[src/rtl/riscv_pkg.sv]
// ============================================================================
// Module   : riscv_pkg
// Purpose  : Opcodes, FSM states and datapath mux encodings for mcycle_ctrl.
// Revision : 1.0
// ============================================================================
`default_nettype none

package riscv_pkg;

  localparam logic [6:0] OP_LOAD   = 7'b0000011;
  localparam logic [6:0] OP_STORE  = 7'b0100011;
  localparam logic [6:0] OP_R      = 7'b0110011;
  localparam logic [6:0] OP_I      = 7'b0010011;
  localparam logic [6:0] OP_BRANCH = 7'b1100011;
  localparam logic [6:0] OP_JAL    = 7'b1101111;
  localparam logic [6:0] OP_JALR   = 7'b1100111;
  localparam logic [6:0] OP_LUI    = 7'b0110111;

  typedef enum logic [3:0] {
    S_FETCH, S_DECODE, S_MEMADR, S_MEMRD, S_MEMWB, S_MEMWR, S_EXECR,
    S_EXECI, S_ALUWB, S_BRANCH, S_JAL, S_JALR, S_LUI, S_TRAP
  } state_t;

  typedef enum logic [1:0] {SRCA_PC = 2'd0, SRCA_OLDPC = 2'd1, SRCA_RD1 = 2'd2, SRCA_ZERO = 2'd3} srca_t;
  typedef enum logic [1:0] {SRCB_RD2 = 2'd0, SRCB_IMM = 2'd1, SRCB_FOUR = 2'd2} srcb_t;
  typedef enum logic [1:0] {RES_ALUOUT = 2'd0, RES_READDATA = 2'd1, RES_ALURESULT = 2'd2} res_t;
  typedef enum logic [2:0] {IMM_I = 3'd0, IMM_S = 3'd1, IMM_B = 3'd2, IMM_U = 3'd3, IMM_J = 3'd4} imm_t;
  typedef enum logic [1:0] {ALUOP_ADD = 2'd0, ALUOP_SUB = 2'd1, ALUOP_FUNCT = 2'd2} aluop_t;

  // funct3 010/011 are unassigned branch encodings and must trap.
  function automatic logic branch_legal(input logic [2:0] funct3);
    return funct3[2:1] != 2'b01;
  endfunction

  function automatic logic branch_taken(input logic [2:0] funct3, input logic zero,
                                        input logic neg, input logic ult);
    logic cond;
    case (funct3[2:1])
      2'b00:   cond = zero;
      2'b10:   cond = neg;
      2'b11:   cond = ult;
      default: cond = 1'b0;
    endcase
    return branch_legal(funct3) && (cond ^ funct3[0]);
  endfunction

endpackage

`default_nettype wire

[src/rtl/mcycle_ctrl_if.sv]
// ============================================================================
// Module   : mcycle_ctrl_if
// Purpose  : Decode inputs, memory handshake and datapath controls.
// Revision : 1.0
// ============================================================================
`default_nettype none

interface mcycle_ctrl_if;
  logic [6:0] opcode;
  logic [2:0] funct3;
  logic       ZeroFlag;
  logic       NegativeFlag;
  logic       UnsignedLess;
  logic       mem_ready;
  logic       MemReq;
  logic       MemWrite;
  logic       AdrSrc;
  logic       IRWrite;
  logic       PCWrite;
  logic       RegWrite;
  logic [1:0] ALUSrcA;
  logic [1:0] ALUSrcB;
  logic [1:0] ResultSrc;
  logic [2:0] ImmSrc;
  logic [1:0] ALUop;

  modport master (
    input  opcode, funct3, ZeroFlag, NegativeFlag, UnsignedLess, mem_ready,
    output MemReq, MemWrite, AdrSrc, IRWrite, PCWrite, RegWrite,
           ALUSrcA, ALUSrcB, ResultSrc, ImmSrc, ALUop
  );

  modport slave (
    output opcode, funct3, ZeroFlag, NegativeFlag, UnsignedLess, mem_ready,
    input  MemReq, MemWrite, AdrSrc, IRWrite, PCWrite, RegWrite,
           ALUSrcA, ALUSrcB, ResultSrc, ImmSrc, ALUop
  );
endinterface

`default_nettype wire

[src/rtl/perf_counters.sv]
// ============================================================================
// Module   : perf_counters
// Purpose  : Free-running cycle and retired-instruction counters.
// Revision : 1.0
// ============================================================================
`default_nettype none

module perf_counters #(
  parameter int CNT_WIDTH = 32
) (
  input  wire logic                 clk,
  input  wire logic                 rst,
  input  wire logic                 cycle_en,
  input  wire logic                 instret_en,
  output logic     [CNT_WIDTH-1:0]  cycle_cnt,
  output logic     [CNT_WIDTH-1:0]  instret_cnt
);

  localparam logic [CNT_WIDTH-1:0] CNT_ONE = 1;

  always_ff @(posedge clk) begin
    if (!rst) begin
      cycle_cnt   <= '0;
      instret_cnt <= '0;
    end else begin
      if (cycle_en)   cycle_cnt   <= cycle_cnt + CNT_ONE;
      if (instret_en) instret_cnt <= instret_cnt + CNT_ONE;
    end
  end

endmodule

`default_nettype wire

[src/rtl/mcycle_ctrl.sv]
// ============================================================================
// Module   : mcycle_ctrl
// Purpose  : Multicycle RV32 control FSM with sticky trap and perf counters.
// Revision : 1.0
// ============================================================================
`default_nettype none

module mcycle_ctrl
  import riscv_pkg::*;
#(
  parameter int DATA_WIDTH  = 32,
  parameter int CNT_WIDTH   = 32,
  parameter bit MEM_WAIT_EN = 1'b1
) (
  input  wire logic                 clk,
  input  wire logic                 rst,
  mcycle_ctrl_if.master             bus,
  output logic                      trap,
  output logic     [CNT_WIDTH-1:0]  cycle_cnt,
  output logic     [CNT_WIDTH-1:0]  instret_cnt
);

  state_t state, next_state;
  logic   ready;
  logic   instret_en;

  if (DATA_WIDTH < 1) begin : g_bad_width
    $error("mcycle_ctrl: DATA_WIDTH must be positive");
  end

  if (MEM_WAIT_EN) begin : g_mem_wait
    assign ready = bus.mem_ready;
  end else begin : g_no_wait
    assign ready = 1'b1;
  end

  always_ff @(posedge clk) begin
    if (!rst) state <= S_FETCH;
    else      state <= next_state;
  end

  always_comb begin
    next_state = state;
    case (state)
      S_FETCH:  if (ready) next_state = S_DECODE;
      S_DECODE: begin
        case (bus.opcode)
          OP_LOAD, OP_STORE: next_state = S_MEMADR;
          OP_R:              next_state = S_EXECR;
          OP_I:              next_state = S_EXECI;
          OP_BRANCH:         next_state = S_BRANCH;
          OP_JAL:            next_state = S_JAL;
          OP_JALR:           next_state = S_JALR;
          OP_LUI:            next_state = S_LUI;
          default:           next_state = S_TRAP;
        endcase
      end
      S_MEMADR: next_state = (bus.opcode == OP_STORE) ? S_MEMWR : S_MEMRD;
      S_MEMRD:  if (ready) next_state = S_MEMWB;
      S_MEMWB:  next_state = S_FETCH;
      S_MEMWR:  if (ready) next_state = S_FETCH;
      S_EXECR, S_EXECI, S_JAL, S_JALR, S_LUI: next_state = S_ALUWB;
      S_ALUWB:  next_state = S_FETCH;
      S_BRANCH: next_state = branch_legal(bus.funct3) ? S_FETCH : S_TRAP;
      S_TRAP:   next_state = S_TRAP;
      default:  next_state = S_FETCH;
    endcase
  end

  always_comb begin
    bus.MemReq    = 1'b0;
    bus.MemWrite  = 1'b0;
    bus.AdrSrc    = 1'b0;
    bus.IRWrite   = 1'b0;
    bus.PCWrite   = 1'b0;
    bus.RegWrite  = 1'b0;
    bus.ALUSrcA   = SRCA_PC;
    bus.ALUSrcB   = SRCB_RD2;
    bus.ResultSrc = RES_ALUOUT;
    bus.ImmSrc    = IMM_I;
    bus.ALUop     = ALUOP_ADD;
    case (state)
      S_FETCH: begin
        bus.MemReq    = 1'b1;
        bus.IRWrite   = ready;
        bus.PCWrite   = ready;
        bus.ALUSrcB   = SRCB_FOUR;
        bus.ResultSrc = RES_ALURESULT;
      end
      S_DECODE: begin
        bus.ALUSrcA = SRCA_OLDPC;
        bus.ALUSrcB = SRCB_IMM;
        bus.ImmSrc  = (bus.opcode == OP_JAL) ? IMM_J : IMM_B;
      end
      S_MEMADR: begin
        bus.ALUSrcA = SRCA_RD1;
        bus.ALUSrcB = SRCB_IMM;
        bus.ImmSrc  = (bus.opcode == OP_STORE) ? IMM_S : IMM_I;
      end
      S_MEMRD: begin
        bus.MemReq = 1'b1;
        bus.AdrSrc = 1'b1;
      end
      S_MEMWB: begin
        bus.RegWrite  = 1'b1;
        bus.ResultSrc = RES_READDATA;
      end
      S_MEMWR: begin
        bus.MemReq   = 1'b1;
        bus.MemWrite = 1'b1;
        bus.AdrSrc   = 1'b1;
      end
      S_EXECR: begin
        bus.ALUSrcA = SRCA_RD1;
        bus.ALUop   = ALUOP_FUNCT;
      end
      S_EXECI: begin
        bus.ALUSrcA = SRCA_RD1;
        bus.ALUSrcB = SRCB_IMM;
        bus.ALUop   = ALUOP_FUNCT;
      end
      S_ALUWB: bus.RegWrite = 1'b1;
      S_BRANCH: begin
        bus.ALUSrcA = SRCA_RD1;
        bus.ALUop   = ALUOP_SUB;
        bus.PCWrite = branch_taken(bus.funct3, bus.ZeroFlag, bus.NegativeFlag, bus.UnsignedLess);
      end
      S_JAL: begin
        // ALU out already holds the target from DECODE; ALU computes the link.
        bus.PCWrite = 1'b1;
        bus.ALUSrcA = SRCA_OLDPC;
        bus.ALUSrcB = SRCB_FOUR;
      end
      S_JALR: begin
        bus.PCWrite   = 1'b1;
        bus.ALUSrcA   = SRCA_RD1;
        bus.ALUSrcB   = SRCB_IMM;
        bus.ResultSrc = RES_ALURESULT;
      end
      S_LUI: begin
        bus.ALUSrcA = SRCA_ZERO;
        bus.ALUSrcB = SRCB_IMM;
        bus.ImmSrc  = IMM_U;
      end
      default: ;
    endcase
    // A reset cycle abandons any in-flight access without side effects.
    if (!rst) begin
      bus.MemReq   = 1'b0;
      bus.MemWrite = 1'b0;
      bus.IRWrite  = 1'b0;
      bus.PCWrite  = 1'b0;
      bus.RegWrite = 1'b0;
    end
  end

  assign trap = (state == S_TRAP);

  assign instret_en = (state == S_MEMWB) || (state == S_ALUWB) ||
                      ((state == S_MEMWR) && ready) ||
                      ((state == S_BRANCH) && branch_legal(bus.funct3));

  perf_counters #(.CNT_WIDTH(CNT_WIDTH)) u_perf (
    .clk         (clk),
    .rst         (rst),
    .cycle_en    (state != S_TRAP),
    .instret_en  (instret_en),
    .cycle_cnt   (cycle_cnt),
    .instret_cnt (instret_cnt)
  );

endmodule

`default_nettype wire

[src/flat_wrapper.sv]
// flat-port wrapper written by rule: the top's interface ports become plain ports
module mcycle_ctrl_flat import riscv_pkg::*;
#(
  parameter int DATA_WIDTH  = 32,
  parameter int CNT_WIDTH   = 32,
  parameter bit MEM_WAIT_EN = 1'b1
)
  (clk, rst, trap, cycle_cnt, instret_cnt, bus_opcode, bus_funct3, bus_ZeroFlag, bus_NegativeFlag, bus_UnsignedLess, bus_mem_ready, bus_MemReq, bus_MemWrite, bus_AdrSrc, bus_IRWrite, bus_PCWrite, bus_RegWrite, bus_ALUSrcA, bus_ALUSrcB, bus_ResultSrc, bus_ImmSrc, bus_ALUop);
  mcycle_ctrl_if bus_i ();
  input  wire logic clk;
  input  wire logic rst;
  output logic trap;
  output logic     [CNT_WIDTH-1:0] cycle_cnt;
  output logic     [CNT_WIDTH-1:0] instret_cnt;
  input wire logic [$bits(bus_i.opcode)-1:0] bus_opcode;
  input wire logic [$bits(bus_i.funct3)-1:0] bus_funct3;
  input wire logic [$bits(bus_i.ZeroFlag)-1:0] bus_ZeroFlag;
  input wire logic [$bits(bus_i.NegativeFlag)-1:0] bus_NegativeFlag;
  input wire logic [$bits(bus_i.UnsignedLess)-1:0] bus_UnsignedLess;
  input wire logic [$bits(bus_i.mem_ready)-1:0] bus_mem_ready;
  output wire logic [$bits(bus_i.MemReq)-1:0] bus_MemReq;
  output wire logic [$bits(bus_i.MemWrite)-1:0] bus_MemWrite;
  output wire logic [$bits(bus_i.AdrSrc)-1:0] bus_AdrSrc;
  output wire logic [$bits(bus_i.IRWrite)-1:0] bus_IRWrite;
  output wire logic [$bits(bus_i.PCWrite)-1:0] bus_PCWrite;
  output wire logic [$bits(bus_i.RegWrite)-1:0] bus_RegWrite;
  output wire logic [$bits(bus_i.ALUSrcA)-1:0] bus_ALUSrcA;
  output wire logic [$bits(bus_i.ALUSrcB)-1:0] bus_ALUSrcB;
  output wire logic [$bits(bus_i.ResultSrc)-1:0] bus_ResultSrc;
  output wire logic [$bits(bus_i.ImmSrc)-1:0] bus_ImmSrc;
  output wire logic [$bits(bus_i.ALUop)-1:0] bus_ALUop;
  assign bus_i.opcode = bus_opcode;
  assign bus_i.funct3 = bus_funct3;
  assign bus_i.ZeroFlag = bus_ZeroFlag;
  assign bus_i.NegativeFlag = bus_NegativeFlag;
  assign bus_i.UnsignedLess = bus_UnsignedLess;
  assign bus_i.mem_ready = bus_mem_ready;
  assign bus_MemReq = bus_i.MemReq;
  assign bus_MemWrite = bus_i.MemWrite;
  assign bus_AdrSrc = bus_i.AdrSrc;
  assign bus_IRWrite = bus_i.IRWrite;
  assign bus_PCWrite = bus_i.PCWrite;
  assign bus_RegWrite = bus_i.RegWrite;
  assign bus_ALUSrcA = bus_i.ALUSrcA;
  assign bus_ALUSrcB = bus_i.ALUSrcB;
  assign bus_ResultSrc = bus_i.ResultSrc;
  assign bus_ImmSrc = bus_i.ImmSrc;
  assign bus_ALUop = bus_i.ALUop;
  mcycle_ctrl #(.DATA_WIDTH(DATA_WIDTH), .CNT_WIDTH(CNT_WIDTH), .MEM_WAIT_EN(MEM_WAIT_EN)) u_core (.clk(clk), .rst(rst), .bus(bus_i), .trap(trap), .cycle_cnt(cycle_cnt), .instret_cnt(instret_cnt));
endmodule
[config.mk]
export PLATFORM = asap7
export DESIGN_NAME = mcycle_ctrl_flat
export DESIGN_NICKNAME = d
export VERILOG_FILES = /design/src/rtl/riscv_pkg.sv /design/src/rtl/mcycle_ctrl_if.sv /design/src/rtl/perf_counters.sv /design/src/rtl/mcycle_ctrl.sv /design/src/flat_wrapper.sv
export SDC_FILE = /design/constraint.sdc
export NUM_CORES = 1
export LEC_CHECK = 0
export BUFFER_PORTS_ARGS = -buffer_cell BUFx2_ASAP7_75t_R
export CAP_MARGIN = 25
export CORE_MARGIN = 1.2
export CORE_UTILIZATION = 50
export CORNER = TC
export CTS_BUF_LIST = BUFx2_ASAP7_75t_R
export CTS_CLUSTER_SIZE = 30
export DETAILED_ROUTE_END_ITERATION = 8
export GPL_TIMING_DRIVEN = 0
export PLACE_DENSITY = 0.76
export SKIP_CTS_REPAIR_TIMING = 1
export SLEW_MARGIN = 10
export SYNTH_ARGS = -nofsm -noshare
export SYNTH_HDL_FRONTEND = slang
export SYNTH_SLANG_ARGS = --single-unit
[constraint.sdc]
# times in ps, capacitances in fF
create_clock -name clk -period 290 [get_ports clk]
set_clock_uncertainty 10 [all_clocks]
set_input_delay 29 -clock clk [delete_from_list [all_inputs] [get_ports clk]]
set_output_delay 29 -clock clk [all_outputs]
set_load 0.5 [all_outputs]
[asap7_excerpts/config.mk]
# Some lines of asap7/config.mk
# A value set with ?= is a default, which the design's own settings replace.
export DONT_USE_CELLS          = *x1p*_ASAP7* *xp*_ASAP7*
export DONT_USE_CELLS          += SDF* ICG*
export MIN_ROUTING_LAYER       ?= M2
export MIN_CLK_ROUTING_LAYER   ?= M4
export MAX_ROUTING_LAYER       ?= M7
[asap7_excerpts/tech.lef]
# Some lines of asap7/lef/asap7_tech_1x_201209.lef
LAYER M2
  TYPE ROUTING ;
  DIRECTION HORIZONTAL ;
  WIDTH 0.018 ;
  PITCH 0.045 0.036 ;
END M2
LAYER M3
  TYPE ROUTING ;
  DIRECTION VERTICAL ;
  PITCH 0.036 ;
  WIDTH 0.018 ;
END M3
LAYER M4
  TYPE ROUTING ;
  DIRECTION HORIZONTAL ;
  PITCH 0.048 ;
  WIDTH 0.024 ;
END M4
LAYER M5
  TYPE ROUTING ;
  DIRECTION VERTICAL ;
  PITCH 0.048 ;
  WIDTH 0.024 ;
END M5
LAYER M6
  TYPE ROUTING ;
  DIRECTION HORIZONTAL ;
  PITCH 0.064 ;
  WIDTH 0.032 ;
END M6
LAYER M7
  TYPE ROUTING ;
  DIRECTION VERTICAL ;
  PITCH 0.064 ;
  WIDTH 0.032 ;
  TYPE ROUTING ;
  DIRECTION VERTICAL ;
END M7
# Some lines of asap7/lef/asap7sc7p5t_28_R_1x_220121a.lef
SITE asap7sc7p5t
  CLASS CORE ;
  SIZE 0.054 BY 0.270 ;
END asap7sc7p5t
[asap7_excerpts/setRC.tcl]
# Some lines of asap7/setRC.tcl
# kohm/um and fF/um, for estimates until the routed wires are extracted.
set_layer_rc -layer M2 -resistance 4.62311E-02 -capacitance 1.84542E-01
set_layer_rc -layer M3 -resistance 3.63251E-02 -capacitance 1.53955E-01
set_layer_rc -layer M4 -resistance 2.03083E-02 -capacitance 1.89434E-01
set_layer_rc -layer M5 -resistance 1.93005E-02 -capacitance 1.71593E-01
set_layer_rc -layer M6 -resistance 1.18619E-02 -capacitance 1.76146E-01
set_layer_rc -layer M7 -resistance 1.25311E-02 -capacitance 1.47030E-01
set_wire_rc -signal -resistance 3.23151E-02 -capacitance 1.73323E-01
set_wire_rc -clock -resistance 5.13971E-02 -capacitance 1.44549E-01
[asap7_excerpts/cells.lib]
/* Parts of the Liberty data used for synthesis and timing (excerpt, values as in the source). It
   holds, for a selection of cell families, the type with the most instances after synthesis (run
   1). Some cells of the worst setup path after synthesis (run 1) are included. Some of that path's
   arcs have their delay table, with only the index points near the path's slews and loads. Of an
   arc's conditions, only those that set its delay on the path are kept. The other tables are
   samples, cut to their first index points. Units and nominal conditions, the same in each file,
   are given once. Everything else is left out. */
/* asap7/lib/NLDM/asap7sc7p5t_AO_RVT_TT_nldm_211120.lib.gz */
library (asap7sc7p5t_AO_RVT_TT_nldm_211120) {
  delay_model : table_lookup;
  capacitive_load_unit (1,ff);
  leakage_power_unit : "1pW";
  time_unit : "1ps";
  voltage_unit : "1V";
  nom_temperature : 25;
  nom_voltage : 0.7;
  operating_conditions (PVT_0P7V_25C) {
    process : 1;
    temperature : 25;
    voltage : 0.7;
  }
  cell (AO21x1_ASAP7_75t_R) {
    area : 0.08748;
    leakage_power () {
      value : 121.333;
    }
    pin (Y) {
      direction : output;
      function : "(A1 * A2) + (B)";
      max_capacitance : 46.08;
    }
    pin (A1) {
      direction : input;
      capacitance : 0.556025;
    }
    pin (A2) {
      direction : input;
      capacitance : 0.57002;
    }
    pin (B) {
      direction : input;
      capacitance : 0.570737;
    }
  }
}
/* asap7/lib/NLDM/asap7sc7p5t_INVBUF_RVT_TT_nldm_220122.lib.gz */
library (asap7sc7p5t_INVBUF_RVT_TT_nldm_211120) {
  power_lut_template (power_template_7x7_x1) {
    variable_1 : input_transition_time;
    variable_2 : total_output_net_capacitance;
  }
  cell (INVx1_ASAP7_75t_R) {
    area : 0.04374;
    leakage_power () {
      value : 51.1588;
    }
    pin (Y) {
      direction : output;
      function : "!A";
      max_capacitance : 46.08;
      internal_power () {
        related_pin : "A";
        rise_power (power_template_7x7_x1) {
          index_1 ("5, 10, 20");
          index_2 ("0.72, 1.44");
          values ( \
            "0.121576, 0.124757", \
            "0.116237, 0.119238", \
            "0.114365, 0.116262" \
          );
        }
      }
    }
    pin (A) {
      direction : input;
      capacitance : 0.619928;
    }
  }
}
/* asap7/lib/NLDM/asap7sc7p5t_OA_RVT_TT_nldm_211120.lib.gz */
library (asap7sc7p5t_OA_RVT_TT_nldm_211120) {
  lu_table_template (delay_template_7x7_x1) {
    variable_1 : input_net_transition;
    variable_2 : total_output_net_capacitance;
  }
  cell (OAI21x1_ASAP7_75t_R) {
    area : 0.11664;
    pin (Y) {
      direction : output;
      function : "(!A1 * !A2) + (!B)";
      max_capacitance : 46.08;
      timing () {
        related_pin : "B";
        timing_sense : negative_unate;
        timing_type : combinational;
        when : "(!A1 * A2)";
        cell_rise (delay_template_7x7_x1) {
          index_1 ("20, 40, 80");
          index_2 ("0.72, 1.44");
          values ( \
            "10.0604, 12.2765", \
            "13.3827, 16.5399", \
            "17.9001, 22.2885" \
          );
        }
      }
    }
    pin (A1) {
      direction : input;
      capacitance : 1.1124;
    }
    pin (A2) {
      direction : input;
      capacitance : 0.952497;
    }
    pin (B) {
      direction : input;
      capacitance : 1.25069;
    }
  }
}
/* asap7/lib/NLDM/asap7sc7p5t_SEQ_RVT_TT_nldm_220123.lib */
library (asap7sc7p5t_SEQ_RVT_TT_nldm_220123) {
  lu_table_template (delay_template_7x7) {
    variable_1 : input_net_transition;
    variable_2 : total_output_net_capacitance;
  }
  power_lut_template (passive_power_template_7x1) {
    variable_1 : input_transition_time;
  }
  cell (DFFHQNx1_ASAP7_75t_R) {
    area : 0.2916;
    leakage_power () {
      value : 229.737;
    }
    pin (QN) {
      direction : output;
      function : "IQN";
      max_capacitance : 46.08;
      timing () {
        related_pin : "CLK";
        timing_sense : non_unate;
        timing_type : rising_edge;
        cell_fall (delay_template_7x7) {
          index_1 ("5, 10");
          index_2 ("2.88, 5.76, 11.52");
          values ( \
            "58.9449, 71.3712, 92.0028", \
            "60.6831, 73.1098, 93.7363" \
          );
        }
      }
    }
    pin (CLK) {
      direction : input;
      capacitance : 0.474736;
      internal_power () {
        when : "(!D * !QN)";
        fall_power (passive_power_template_7x1) {
          index_1 ("5, 10");
          values ( \
            "0.573837, 0.570405" \
          );
        }
      }
    }
    pin (D) {
      direction : input;
      capacitance : 0.558822;
    }
    ff (IQN,IQNN) {
      clocked_on : "CLK";
      next_state : "!D";
    }
  }
}
/* asap7/lib/NLDM/asap7sc7p5t_SIMPLE_RVT_TT_nldm_211120.lib.gz */
library (asap7sc7p5t_SIMPLE_RVT_TT_nldm_211120) {
  lu_table_template (delay_template_7x7_x1) {
    variable_1 : input_net_transition;
    variable_2 : total_output_net_capacitance;
  }
  cell (AND3x1_ASAP7_75t_R) {
    area : 0.08748;
    leakage_power () {
      value : 100.76;
    }
    pin (Y) {
      direction : output;
      function : "(A * B * C)";
      max_capacitance : 46.08;
    }
    pin (A) {
      direction : input;
      capacitance : 0.589755;
    }
    pin (B) {
      direction : input;
      capacitance : 0.553015;
    }
    pin (C) {
      direction : input;
      capacitance : 0.55229;
    }
  }
  cell (OR3x1_ASAP7_75t_R) {
    area : 0.08748;
    leakage_power () {
      value : 98.7865;
    }
    pin (Y) {
      direction : output;
      function : "(A) + (B) + (C)";
      max_capacitance : 46.08;
      timing () {
        related_pin : "C";
        timing_sense : positive_unate;
        timing_type : combinational;
        cell_fall (delay_template_7x7_x1) {
          index_1 ("10, 20, 40, 80");
          index_2 ("1.44, 2.88, 5.76");
          values ( \
            "32.6708, 38.621, 48.8835", \
            "34.7543, 40.6799, 50.9759", \
            "38.4776, 44.4442, 54.7112", \
            "43.9123, 50.0861, 60.5315" \
          );
        }
      }
    }
    pin (A) {
      direction : input;
      capacitance : 0.591509;
    }
    pin (B) {
      direction : input;
      capacitance : 0.553062;
    }
    pin (C) {
      direction : input;
      capacitance : 0.553348;
    }
  }
  cell (OR4x2_ASAP7_75t_R) {
    area : 0.11664;
    pin (Y) {
      direction : output;
      function : "(A) + (B) + (C) + (D)";
      max_capacitance : 92.16;
      timing () {
        related_pin : "C";
        timing_sense : positive_unate;
        timing_type : combinational;
        cell_fall (delay_template_7x7_x1) {
          index_1 ("40, 80");
          index_2 ("2.88, 5.76, 11.52");
          values ( \
            "56.399, 63.8025, 75.8111", \
            "63.4985, 71.0596, 83.1604" \
          );
        }
      }
    }
    pin (A) {
      direction : input;
      capacitance : 0.594252;
    }
    pin (B) {
      direction : input;
      capacitance : 0.551577;
    }
    pin (C) {
      direction : input;
      capacitance : 0.548324;
    }
    pin (D) {
      direction : input;
      capacitance : 0.565738;
    }
  }
  cell (OR5x1_ASAP7_75t_R) {
    area : 0.11664;
    pin (Y) {
      direction : output;
      function : "(A) + (B) + (C) + (D) + (E)";
      max_capacitance : 46.08;
      timing () {
        related_pin : "C";
        timing_sense : positive_unate;
        timing_type : combinational;
        cell_fall (delay_template_7x7_x1) {
          index_1 ("10, 20, 40");
          index_2 ("2.88, 5.76");
          values ( \
            "55.9246, 67.7961", \
            "57.9767, 69.8347", \
            "61.8386, 73.7033" \
          );
        }
      }
      timing () {
        related_pin : "D";
        timing_sense : positive_unate;
        timing_type : combinational;
        cell_fall (delay_template_7x7_x1) {
          index_1 ("20, 40, 80");
          index_2 ("0.72, 1.44");
          values ( \
            "47.8468, 52.3726", \
            "51.3961, 55.9351", \
            "56.8545, 61.5112" \
          );
        }
      }
    }
    pin (A) {
      direction : input;
      capacitance : 0.516661;
    }
    pin (B) {
      direction : input;
      capacitance : 0.469667;
    }
    pin (C) {
      direction : input;
      capacitance : 0.468006;
    }
    pin (D) {
      direction : input;
      capacitance : 0.468636;
    }
    pin (E) {
      direction : input;
      capacitance : 0.505944;
    }
  }
}
# == The excerpt's cells in the synthesized netlist (run 1) ==
# synth_cells_by_type
lib_cell,count,total_area_um2
INVx1,85,3.718
DFFHQNx1,68,19.829
OR3x1,41,3.587
AND3x1,40,3.499
AO21x1,30,2.624
OAI21x1,22,2.566
OR5x1,11,1.283
OR4x2,3,0.350
types not in the excerpt (24),212,22.818
total,512,60.274

# == Cell delays on the worst setup path before layout (run 1) ==
# Ideal clock, no wire load.
# synth_launch
path_kind,register to register
launch_clock_arrival_ps,0.0
# synth_arcs
lib_cell,arc,edges,input_transition_ps,load_fF,arc_delay_ps
DFFHQNx1,CLK to QN,rise to fall,0.0,3.43,59.6
OR5x1,C to Y,fall to fall,38.5,4.19,67.0
OR4x2,C to Y,fall to fall,40.1,4.25,59.9
OR3x1,C to Y,fall to fall,27.4,2.16,39.1
OR5x1,D to Y,fall to fall,21.7,1.25,51.5
OAI21x1,B to Y,fall to rise,20.3,0.56,9.6
# synth_path_end
t_arrival_ps,286.7
required_ps,259.3
path_slack_ps,-27.3

==> results of run 1 <==
-- critical path, delay by kind of cell, from the launching register on --
family                    cells  cell delay, ps
and+or+nand+nor               2              29
buffers and inverters         3              60
DFF                           1              58
AOI/OAI and AO/OA             2              45
xor gates and xnor gates      1              37
-- cells by family (layout without fill, tap and decap cells) --
logic type / after synthesis / count (layout) / share of synthesized area
buf+inv: 112 / 275 / 0.0992
compound gates: 98 / 98 / 0.193
simple gates: 222 / 222 / 0.347
flops: 68 / 68 / 0.329
xor+xnor: 12 / 12 / 0.0319
-- cell type report --
cell class	instances	area, um^2	area share
multi-input cells	332	35.3	0.455
flip-flops and latches	68	19.8	0.256
repair buffers	149	12.3	0.158
inverters	85	3.82	0.0492
plain buffers	26	3.02	0.0389
well taps	80	2.33	0.0301
clock buffers	11	0.802	0.0103
clock inverters	4	0.233	0.00301
-- where the power goes --
group | leakage [nW] | switching [W] | internal [W]
logic | 67.0 | 0.000235 | 0.000282
registers | 15.0 | 0.00000882 | 0.000293
clock network | 0.955 | 0.0000930 | 0.0000412
-- worst paths after layout --
path	startpoint	to	slack, ps	depth (start not counted)
setup / recovery	u_core.state[1]	bus_ALUSrcB[0]	-45	8
hold / removal	bus_opcode[4]	u_core.state[2]	7	3
setup reg to reg	u_core.u_perf.instret_cnt[11]	u_core.u_perf.instret_cnt[31]	-34	5
hold reg to reg	u_core.u_perf.instret_cnt[8]	u_core.u_perf.instret_cnt[8]	49	1
-- state kept, by name, summed over array words and instances (netlist names) --
name and count:
u_core.u_perf.cycle_cnt 32, u_core.u_perf.instret_cnt 32, u_core.state 4
-- stage by stage --
stage	TNS, ps	util
6_report	-832	0.659
3_5_place_dp	-565	0.591
4_1_cts	-1143	0.600
3_3_place_gp	-521	0.591
2_1_floorplan	-95.2	-
5_1_grt	-1360	0.659
-- cell usage in the layout, fill, tap and decap left out, types with 4 or more instances in the layout --
master	netlist	final
OR3x1_ASAP7_75t_R	41	41
OA21x2_ASAP7_75t_R	9	9
AND5x1_ASAP7_75t_R	11	11
OR5x1_ASAP7_75t_R	11	11
BUFx3_ASAP7_75t_R	5	54
AND4x1_ASAP7_75t_R	7	7
OR4x1_ASAP7_75t_R	23	23
XNOR2x2_ASAP7_75t_R	10	10
AND3x1_ASAP7_75t_R	40	37
NAND2x1_ASAP7_75t_R	21	21
BUFx12f_ASAP7_75t_R	0	4
AO31x2_ASAP7_75t_R	6	6
AO21x1_ASAP7_75t_R	30	30
BUFx6f_ASAP7_75t_R	3	13
OA211x2_ASAP7_75t_R	16	16
AOI21x1_ASAP7_75t_R	6	6
NOR2x1_ASAP7_75t_R	18	17
INVx2_ASAP7_75t_R	0	6
AND2x2_ASAP7_75t_R	30	27
BUFx2_ASAP7_75t_R	19	114
OR2x2_ASAP7_75t_R	11	10
DFFHQNx1_ASAP7_75t_R	68	67
INVx1_ASAP7_75t_R	85	82
OAI21x1_ASAP7_75t_R	22	22
-- layer usage --
layer / GRT usage / up-vias
M3: 0.169 / 399
M6: 0 / 0
M7: 0 / -
M1: - / 2089
M2: 0.212 / 2749
M5: 0.0300 / 0
M4: 0.0345 / 59
==> metrics.yaml, run 1 <==
clock-root-buffer: "BUFx2_ASAP7_75t_R"
timing.critical_path.cells: "BUFx6f -> BUFx12f -> XOR2x2 -> NOR2x1 -> AO21x1 -> AND2x2 -> AO21x1 -> BUFx3"
ys_ff_latch: 68
dieHeight_um: 13.4
drt_first_iter_violations: 94
grt_max_degree: 11
die_width_um: 13.4
timing.final.crit_share: 1.16
hold_viol_final: 0
totalPowerFinal_w: 0.000953
gr-total-overflow: 0
critical_path_peak_fanout: 7
power.leakage_nw: 83.0
final.fill_count: 641
mappedNetlistNets: 528
worst_path_max_delay_cell: "DFFHQNx1_ASAP7_75t_R"
max_slew_margin: 0.763
cellPowerDensity_nw_per_um2: 12300
yosysUniqueCellTypes: 32
seq_area_frac_synth: 0.329
synth.largest_area_cell: "DFFHQNx1_ASAP7_75t_R"
critPathMaxStageDelay_ps: 58
drv_slew: 0
drc: 0
cts_max_path_buffers: 2
dpl_worst_slack_ps: -43.1
start_util: 0.512
cts-buffers-inserted: 9
layout_min_cycle_time_ps: 335
worst-setup-path-type: "reg -> out"
grt_pass1_wl_mm: 2.16
m3_length_um: 656
critical_path.most_common_cell: "AO21x1_ASAP7_75t_R"
vdd_drop_max_v: 0.00516
n_antenna_cell: 0
clock_sinks: 68
clk-insertion-delay-late_ps: 64
post-synth-top-count-cell: "INVx1_ASAP7_75t_R"
holdWs_ps: 6.53
yosys_top_cell_area_share: 0.329
maxUsedRoutingLayer: "M5"
numPlacedInstances: 688
vias_per_cell: 7.01
crit_path_start_kind: "flop"
final_net_count: 687
result_of_the_run: "complete, but fails checks"
antenna_violating_nets_post_route: 0
post_drt_wl_per_cell_um: 1.88
syn2layout_area_growth_pct: 28.8
area_of_the_die_um2: 179
placement.cell_area_um2: 69.6
synth_area_um2: 60.3
detailedRoute.firstPassIterationCount: 4
design.core.area_um2: 118
synth-warning-count: 1
max-cap-violations: 0
grt_setup_unrepaired: "true"
post_synth_main_area_contributors: "DFFHQNx1_ASAP7_75t_R 33%, INVx1_ASAP7_75t_R 6.2%, OR3x1_ASAP7_75t_R 6.0%"
setup_viol: 57
portBuffers: 96
worst-endpoint-arrival_ps: 296
synth-async-reset-ratio: 0
io-pin-count: 98
grt_pass1_vias: 4597
synth_cells: 512
avgSynthCellArea_um2: 0.118
grt_use_total: 0.0907
violations_in_the_final_reports: "negative setup slack"
wl_m4_um: 172
required_ps: 251
worst_setup_path_end_kind: "output port"
finalWorstSetupSlack_ps: -45.3
gp_routability_congestion: 0.543
ys_dominant_reg_cell: "DFFHQNx1_ASAP7_75t_R"
achievable-frequency_mhz: 2980
htree_num_levels: 3
hold_path.class: "in -> reg"
clk_pin_slew_worst_paths_ps: 34
m2_wirelength_um: 548
postLayoutCellArea_um2: 77.6
totalWireLength_mm: 1.42
cts_tree: "built"
timing_worst_slew_pin_value_ps: 75.7
final-instance-count-excl-fill: 755
vias_post_dr: 5296
final_layout_size_suffix_gt1_frac: 0.437
synthTopCellsByCount: "85 x INVx1_ASAP7_75t_R, 68 x DFFHQNx1_ASAP7_75t_R, 41 x OR3x1_ASAP7_75t_R, 40 x AND3x1_ASAP7_75t_R"
floorplan_row_count: 40
dp_hpwl_mm: 1.03
No activity file was read; power rests on OpenSTA's default activity.
==> inputs of run 2 (changes only) <==
- SYNTH_HIERARCHICAL: unset -> 1
- SYNTH_MINIMUM_KEEP_SIZE: unset -> 0
==> run 2 against run 1 <==
The flow still finishes with violations (negative setup slack). Routed wire length fell by 11%. Synthesized area fell by 3.8%. Critical endpoint is now u_core/u_perf/instret_cnt[24]. Via count fell by 10%. Sequential power barely moved. Critical path type is now reg -> reg.
==> metrics.yaml, run 2 <==
result_of_the_run: "complete, but fails checks"  # unchanged
violations_in_the_final_reports: "negative setup slack"  # unchanged
power.leakage_nw: 80.6  # was 83.0 nW
timing_worst_slew_pin_value_ps: 62.8  # was 75.7 ps
design.core.area_um2: 113  # was 118 um^2
grt_setup_unrepaired: "true"  # unchanged
yosysUniqueCellTypes: 30  # was 32
mappedNetlistNets: 496  # was 528
hold_viol_final: 0  # unchanged
finalWorstSetupSlack_ps: -74.5  # was -45.3 ps
crit_path_start_kind: "flop"  # unchanged
post_drt_wl_per_cell_um: 1.79  # was 1.88 um
n_antenna_cell: 0  # unchanged
drc: 0  # unchanged
seq_area_frac_synth: 0.342  # was 0.329
max_slew_margin: 0.804  # was 0.763
synth_cells: 480  # was 512
clock_sinks: 68  # unchanged
final_layout_size_suffix_gt1_frac: 0.463  # was 0.437
gr-total-overflow: 0  # unchanged
htree_num_levels: 3  # unchanged
dieHeight_um: 13.2  # was 13.4 um
worst_r2r_path_depth: 10  # was 5
clk_pin_slew_worst_paths_ps: 34  # about the same
synth-warning-count: 34  # was 1
die_width_um: 13.2  # was 13.4 um
cts_max_path_buffers: 2  # unchanged
syn2layout_area_growth_pct: 26.6  # was 28.8%
hold-path-cell-count: 4  # was 3
required_ps: 333  # was 251 ps
most_frequent_cells_in_the_layout: "117 x BUFx2_ASAP7_75t_R, 75 x INVx1_ASAP7_75t_R, 68 x DFFHQNx1_ASAP7_75t_R"  # was 114 x BUFx2_ASAP7_75t_R, 82 x INVx1_ASAP7_75t_R, 67 x DFFHQNx1_ASAP7_75t_R
detailedRoute.firstPassIterationCount: 4  # unchanged
worst_hold_path.endpoint: "u_core/u_perf/cycle_cnt[31]"  # was u_core.state[2]
worst-setup-path-type: "reg -> reg"  # was reg -> out
area_of_the_die_um2: 173  # was 179 um^2
crit_path_start: "u_core/state[3]"  # was u_core.state[1]
post-synth-top-count-cell: "INVx1_ASAP7_75t_R"  # unchanged
cellPowerDensity_nw_per_um2: 10400  # was 12300 nW/um^2
max-cap-violations: 0  # unchanged
grt_pass1_vias: 4367  # was 4597
final_net_count: 638  # was 687
hold_path.class: "in -> reg"  # unchanged
min_from: "rst"  # was bus_opcode[4]
timing.final.crit_share: 1.26  # was 1.16
dp_hpwl_um: 935  # was 1.03 mm
reg2reg_to: "u_core/u_perf/instret_cnt[24]"  # was u_core.u_perf.instret_cnt[31]
critical_path_peak_fanout: 6  # was 7
start_util: 0.515  # was 0.512
vias_per_cell: 6.72  # was 7.01
antenna_violating_nets_post_route: 0  # unchanged
vias_post_dr: 4740  # was 5296
cts-buffers-inserted: 9  # unchanged
avgSynthCellArea_um2: 0.121  # was 0.118 um^2
totalWireLength_mm: 1.26  # was 1.42 mm
portBuffers: 96  # unchanged
drv_slew: 0  # unchanged
fin_util: 0.652  # was 0.659
synthTopCellsByCount: "80 x INVx1_ASAP7_75t_R, 68 x DFFHQNx1_ASAP7_75t_R, 44 x AND2x2_ASAP7_75t_R, 42 x OR3x1_ASAP7_75t_R"  # was 85 x INVx1_ASAP7_75t_R, 68 x DFFHQNx1_ASAP7_75t_R, 41 x OR3x1_ASAP7_75t_R, 40 x AND3x1_ASAP7_75t_R
achievable-frequency_mhz: 2740  # was 2980 MHz
synth.largest_area_cell: "DFFHQNx1_ASAP7_75t_R"  # unchanged
clk-insertion-delay-late_ps: 64  # about the same
vdd_drop_max_v: 0.00465  # was 0.00516 V
clock-root-buffer: "BUFx2_ASAP7_75t_R"  # unchanged
largest_registers_ranked_by_flip_flop_count: "u_core/u_perf/cycle_cnt x32, u_core/u_perf/instret_cnt x32, u_core/state x4"  # was u_core.u_perf.cycle_cnt x32, u_core.u_perf.instret_cnt x32, u_core.state x4
cts_tree: "built"  # unchanged
grt_use_total: 0.0831  # was 0.0907
grt_pass1_wl_mm: 1.96  # was 2.16 mm
worst-endpoint-arrival_ps: 407  # was 296 ps
synth-async-reset-ratio: 0  # unchanged
drt_first_iter_violations: 82  # was 94
layout_min_cycle_time_ps: 365  # was 335 ps
io-pin-count: 98  # unchanged
yosys_top_cell_area_share: 0.342  # was 0.329
synth_area_um2: 58.0  # was 60.3 um^2
gp_routability_congestion: 0.570  # was 0.543
ys_dominant_reg_cell: "DFFHQNx1_ASAP7_75t_R"  # unchanged
ys_ff_latch: 68  # unchanged
totalPowerFinal_w: 0.000762  # was 0.000953 W
worst_setup_path_end_kind: "flop"  # was output port
grt_max_degree: 11  # unchanged
register_to_register_path_setup_slack_ps: -75  # was -34 ps
post_synth_main_area_contributors: "DFFHQNx1_ASAP7_75t_R 34%, AND2x2_ASAP7_75t_R 6.6%, XNOR2x2_ASAP7_75t_R 6.6%"  # was DFFHQNx1_ASAP7_75t_R 33%, INVx1_ASAP7_75t_R 6.2%, OR3x1_ASAP7_75t_R 6.0%
reg2reg_from: "u_core/state[3]"  # was u_core.u_perf.instret_cnt[11]
final_common_cell: "BUFx2_ASAP7_75t_R"  # unchanged
floorplan_row_count: 39  # was 40
setup_viol: 66  # was 57
## run 2: critical path, cell delays in order (launching register included)
cell                  delay (ps)
DFFHQNx1_ASAP7_75t_R          64
BUFx6f_ASAP7_75t_R            27
BUFx12f_ASAP7_75t_R           17
XOR2x2_ASAP7_75t_R            33
OA211x2_ASAP7_75t_R           35
INVx3_ASAP7_75t_R             14
OR4x1_ASAP7_75t_R             41
BUFx3_ASAP7_75t_R             24
OR5x1_ASAP7_75t_R             52
XNOR2x1_ASAP7_75t_R           14
AND2x2_ASAP7_75t_R            21
## run 2: stage by stage
step	cell area [um^2]	setup WS, ps	std cells	setup TNS (ps)	hold WS, ps
3_5_place_dp	67.9	-85.2	654	-2003	55.5
2_1_floorplan	58.6	-62.0	480	-1136	48.6
4_1_cts	69.0	-90.9	670	-2291	-19.1
6_report	73.4	-74.5	705	-2131	21.1
5_1_grt	73.4	-79.9	705	-2635	16.3
3_3_place_gp	67.9	-85.1	654	-1930	55.3
## run 2: worst max path at each step
| stage | to | slack, ps |
|---|---|---|
| CTS | u_core/u_perf/instret_cnt[20] | -91 |
| global route | u_core/u_perf/instret_cnt[24] | -80 |
| global placement | u_core/u_perf/instret_cnt[20] | -85 |
| detailed placement | u_core/u_perf/instret_cnt[30] | -85 |
| floorplan | u_core/u_perf/instret_cnt[20] | -62 |
| finish | u_core/u_perf/instret_cnt[24] | -75 |
## run 2: cell type report
class / instances / area [um^2]
sequential: 68 / 19.8
clock inverter: 3 / 0.175
buffer: 19 / 2.30
tap: 78 / 2.27
inverter: 82 / 3.83
multi-input combinational: 311 / 33.3
clock buffer: 13 / 0.948
fill: 624 / 39.2
timing repair buffer: 131 / 10.7
## run 2: cell families after synthesis
group	Yosys count	share of synthesized area
AOI/OAI and AO/OA	50	0.100
xor gates and xnor gates	38	0.108
buffers and inverters	101	0.0933
DFF	68	0.342
and+or+nand+nor	223	0.356
## run 2: layer usage
| layer | wire length (um) | share of wire | vias to the layer above | global-route usage |
|---|---|---|---|---|
| M1 | - | - | 1890 | - |
| M2 | 461 | 0.37 | 2475 | 0.172 |
| M3 | 626 | 0.50 | 304 | 0.169 |
| M4 | 114 | 0.090 | 71 | 0.0333 |
| M5 | 58 | 0.046 | 0 | 0.0301 |
| M6 | 0 | 0 | 0 | 0 |
| M7 | 0 | 0 | - | 0 |
## run 2: where the power goes
part	switching, W	total (W)	internal (W)
clock network	0.0000945	0.000141	0.0000469
logic	0.000136	0.000321	0.000185
registers	0.00000824	0.000300	0.000292
total	0.000239	0.000762	0.000524
==> inputs of run 3 (changes only) <==
- CELL_PAD_IN_SITES_DETAIL_PLACEMENT: unset -> 1
- CELL_PAD_IN_SITES_GLOBAL_PLACEMENT: unset -> 2
- CORE_UTILIZATION: 50 -> 32
- PLACE_DENSITY: 0.76 -> 0.77
==> run 3 against run 2 <==
Register-to-register slack got worse by 6 ps. Global-route usage decreased by 1.6 points. Largest power group unchanged. Critical path depth unchanged. The run still ends with negative setup slack unresolved. Non-clock buffer count increased by 1. Highest routed layer unchanged.
==> metrics.yaml, run 3 (same netlist as run 2, synthesis figures left out) <==
required_ps: 333  # about the same
clk-insertion-delay-late_ps: 64  # about the same
dp_hpwl_mm: 1.09  # was 935 um
detailedRoute.firstPassIterationCount: 4  # unchanged
drv_slew: 0  # unchanged
grt_max_degree: 12  # was 11
vdd_drop_max_v: 0.00290  # was 0.00465 V
cts-buffers-inserted: 9  # unchanged
syn2layout_area_growth_pct: 28.2  # was 26.6%
hold_viol_final: 0  # unchanged
worst-setup-path-type: "reg -> reg"  # unchanged
drc: 0  # unchanged
min_from: "rst"  # unchanged
totalWireLength_mm: 1.44  # was 1.26 mm
start_util: 0.327  # was 0.515
htree_num_levels: 3  # unchanged
crit_path_start: "u_core/state[3]"  # unchanged
power.leakage_nw: 81.7  # was 80.6 nW
portBuffers: 96  # unchanged
worst_setup_path_end_kind: "flop"  # unchanged
final.fill_count: 1175  # was 624
critical_path_peak_fanout: 7  # was 6
timing.final.crit_share: 1.28  # was 1.26
result_of_the_run: "complete, but fails checks"  # unchanged
vias_per_cell: 6.57  # was 6.72
antenna_violating_nets_post_route: 0  # unchanged
max-cap-violations: 0  # unchanged
violations_in_the_final_reports: "negative setup slack"  # unchanged
layout_min_cycle_time_ps: 370  # was 365 ps
crit_path_start_kind: "flop"  # unchanged
grt_use_total: 0.0674  # was 0.0831
postLayoutCellArea_um2: 74.4  # was 73.4 um^2
cts_tree: "built"  # unchanged
drt_first_iter_violations: 90  # was 82
post_drt_wl_per_cell_um: 1.98  # was 1.79 um
clock-root-buffer: "BUFx2_ASAP7_75t_R"  # unchanged
grt_pass1_wl_mm: 2.19  # was 1.96 mm
dpl_worst_slack_ps: -94.3  # was -85.2 ps
finalWorstSetupSlack_ps: -80.2  # was -74.5 ps
floorplan_row_count: 49  # was 39
timing_worst_slew_pin_value_ps: 63.7  # was 62.8 ps
final_net_count: 639  # was 638
clk_pin_slew_worst_paths_ps: 36  # was 34 ps
setup_viol: 71  # was 66
design.core.area_um2: 177  # was 113 um^2
most_frequent_cells_in_the_layout: "110 x BUFx2_ASAP7_75t_R, 75 x INVx1_ASAP7_75t_R, 68 x DFFHQNx1_ASAP7_75t_R"  # was 117 x BUFx2_ASAP7_75t_R, 75 x INVx1_ASAP7_75t_R, 68 x DFFHQNx1_ASAP7_75t_R
dieHeight_um: 15.9  # was 13.2 um
gp_routability_congestion: 0.566  # was 0.570
cts_max_path_buffers: 2  # unchanged
grt_setup_unrepaired: "true"  # unchanged
cellPowerDensity_nw_per_um2: 10400  # about the same
max_slew_margin: 0.801  # was 0.804
vias_post_dr: 4773  # was 4740
gr-total-overflow: 0  # unchanged
final_common_cell: "BUFx2_ASAP7_75t_R"  # unchanged
n_antenna_cell: 0  # unchanged
clock_sinks: 68  # unchanged
io-pin-count: 98  # unchanged
hold_path.class: "in -> reg"  # unchanged
grt_pass1_vias: 4562  # was 4367
fin_util: 0.420  # was 0.652
achievable-frequency_mhz: 2700  # was 2740 MHz
worst-endpoint-arrival_ps: 413  # was 407 ps
largest_registers_ranked_by_flip_flop_count: "u_core/u_perf/cycle_cnt x32, u_core/u_perf/instret_cnt x32, u_core/state x4"  # unchanged
area_of_the_die_um2: 252  # was 173 um^2
placement.cell_area_um2: 68.4  # was 67.9 um^2
reg2reg_from: "u_core/state[3]"  # unchanged
final_layout_size_suffix_gt1_frac: 0.463  # about the same
die_width_um: 15.9  # was 13.2 um
[run 3: cell types whose count changed in the layout (fill, tap and decap cells not counted), moves of 2 or more]
cell                previous run  this run
INVx2_ASAP7_75t_R              5         7
BUFx3_ASAP7_75t_R             25        28
BUFx6f_ASAP7_75t_R            18        20
BUFx2_ASAP7_75t_R            117       110
[run 3: worst paths after layout]
kind                                   endpoint  slack, ps  cells past startpoint
setup / recovery  u_core/u_perf/instret_cnt[16]        -80                     10
hold / removal    u_core/u_perf/instret_cnt[31]         18                      4
setup reg to reg  u_core/u_perf/instret_cnt[16]        -80                     10
hold reg to reg     u_core/u_perf/cycle_cnt[19]         55                      1
[run 3: metrics by stage]
step           cells  hold WS [ps]  setup TNS, ps  power [W]
4_1_cts          690         -19.0          -2548   0.000703
3_3_place_gp     674          55.8          -2149   0.000569
5_1_grt          726          14.9          -3305   0.000798
3_5_place_dp     674          56.8          -2264   0.000570
2_1_floorplan    480          48.6          -1136   0.000507
6_report         726          17.8          -2623   0.000773
[run 3: where the power goes]
group          total (W)  switching, W  internal (W)
Clock           0.000143      0.000102     0.0000404
Sequential      0.000300    0.00000830      0.000292
Combinational   0.000331      0.000139      0.000191
[run 3: area by class of cell]
| class | instances | area [um^2] | area share |
|---|---|---|---|
| timing repair buffer | 132 | 11.1 | 0.149 |
| buffer | 19 | 2.36 | 0.0318 |
| tap | 98 | 2.86 | 0.0384 |
| sequential | 68 | 19.8 | 0.267 |
| clock inverter | 6 | 0.379 | 0.00510 |
| multi-input combinational | 311 | 33.3 | 0.447 |
| inverter | 82 | 3.88 | 0.0521 |
| clock buffer | 10 | 0.729 | 0.00980 |
[run 3: routing by layer]
layer	track usage	wire length, um	vias to the layer above	share of wire
M1	-	-	1893	-
M2	0.144	570	2571	0.40
M3	0.138	712	235	0.49
M4	0.0225	91	74	0.063
M5	0.0223	67	0	0.046
M6	0	0	0	0
M7	0	0	-	0
[run 3: critical path, stage by stage, from the launching register on]
cell and delay (ps):
DFFHQNx1_ASAP7_75t_R 64, BUFx6f_ASAP7_75t_R 28, BUFx12f_ASAP7_75t_R 19, XOR2x2_ASAP7_75t_R 32, OA211x2_ASAP7_75t_R 34, INVx3_ASAP7_75t_R 13
OR4x1_ASAP7_75t_R 44, BUFx6f_ASAP7_75t_R 24, OR4x1_ASAP7_75t_R 39, XNOR2x2_ASAP7_75t_R 30, AND2x2_ASAP7_75t_R 19
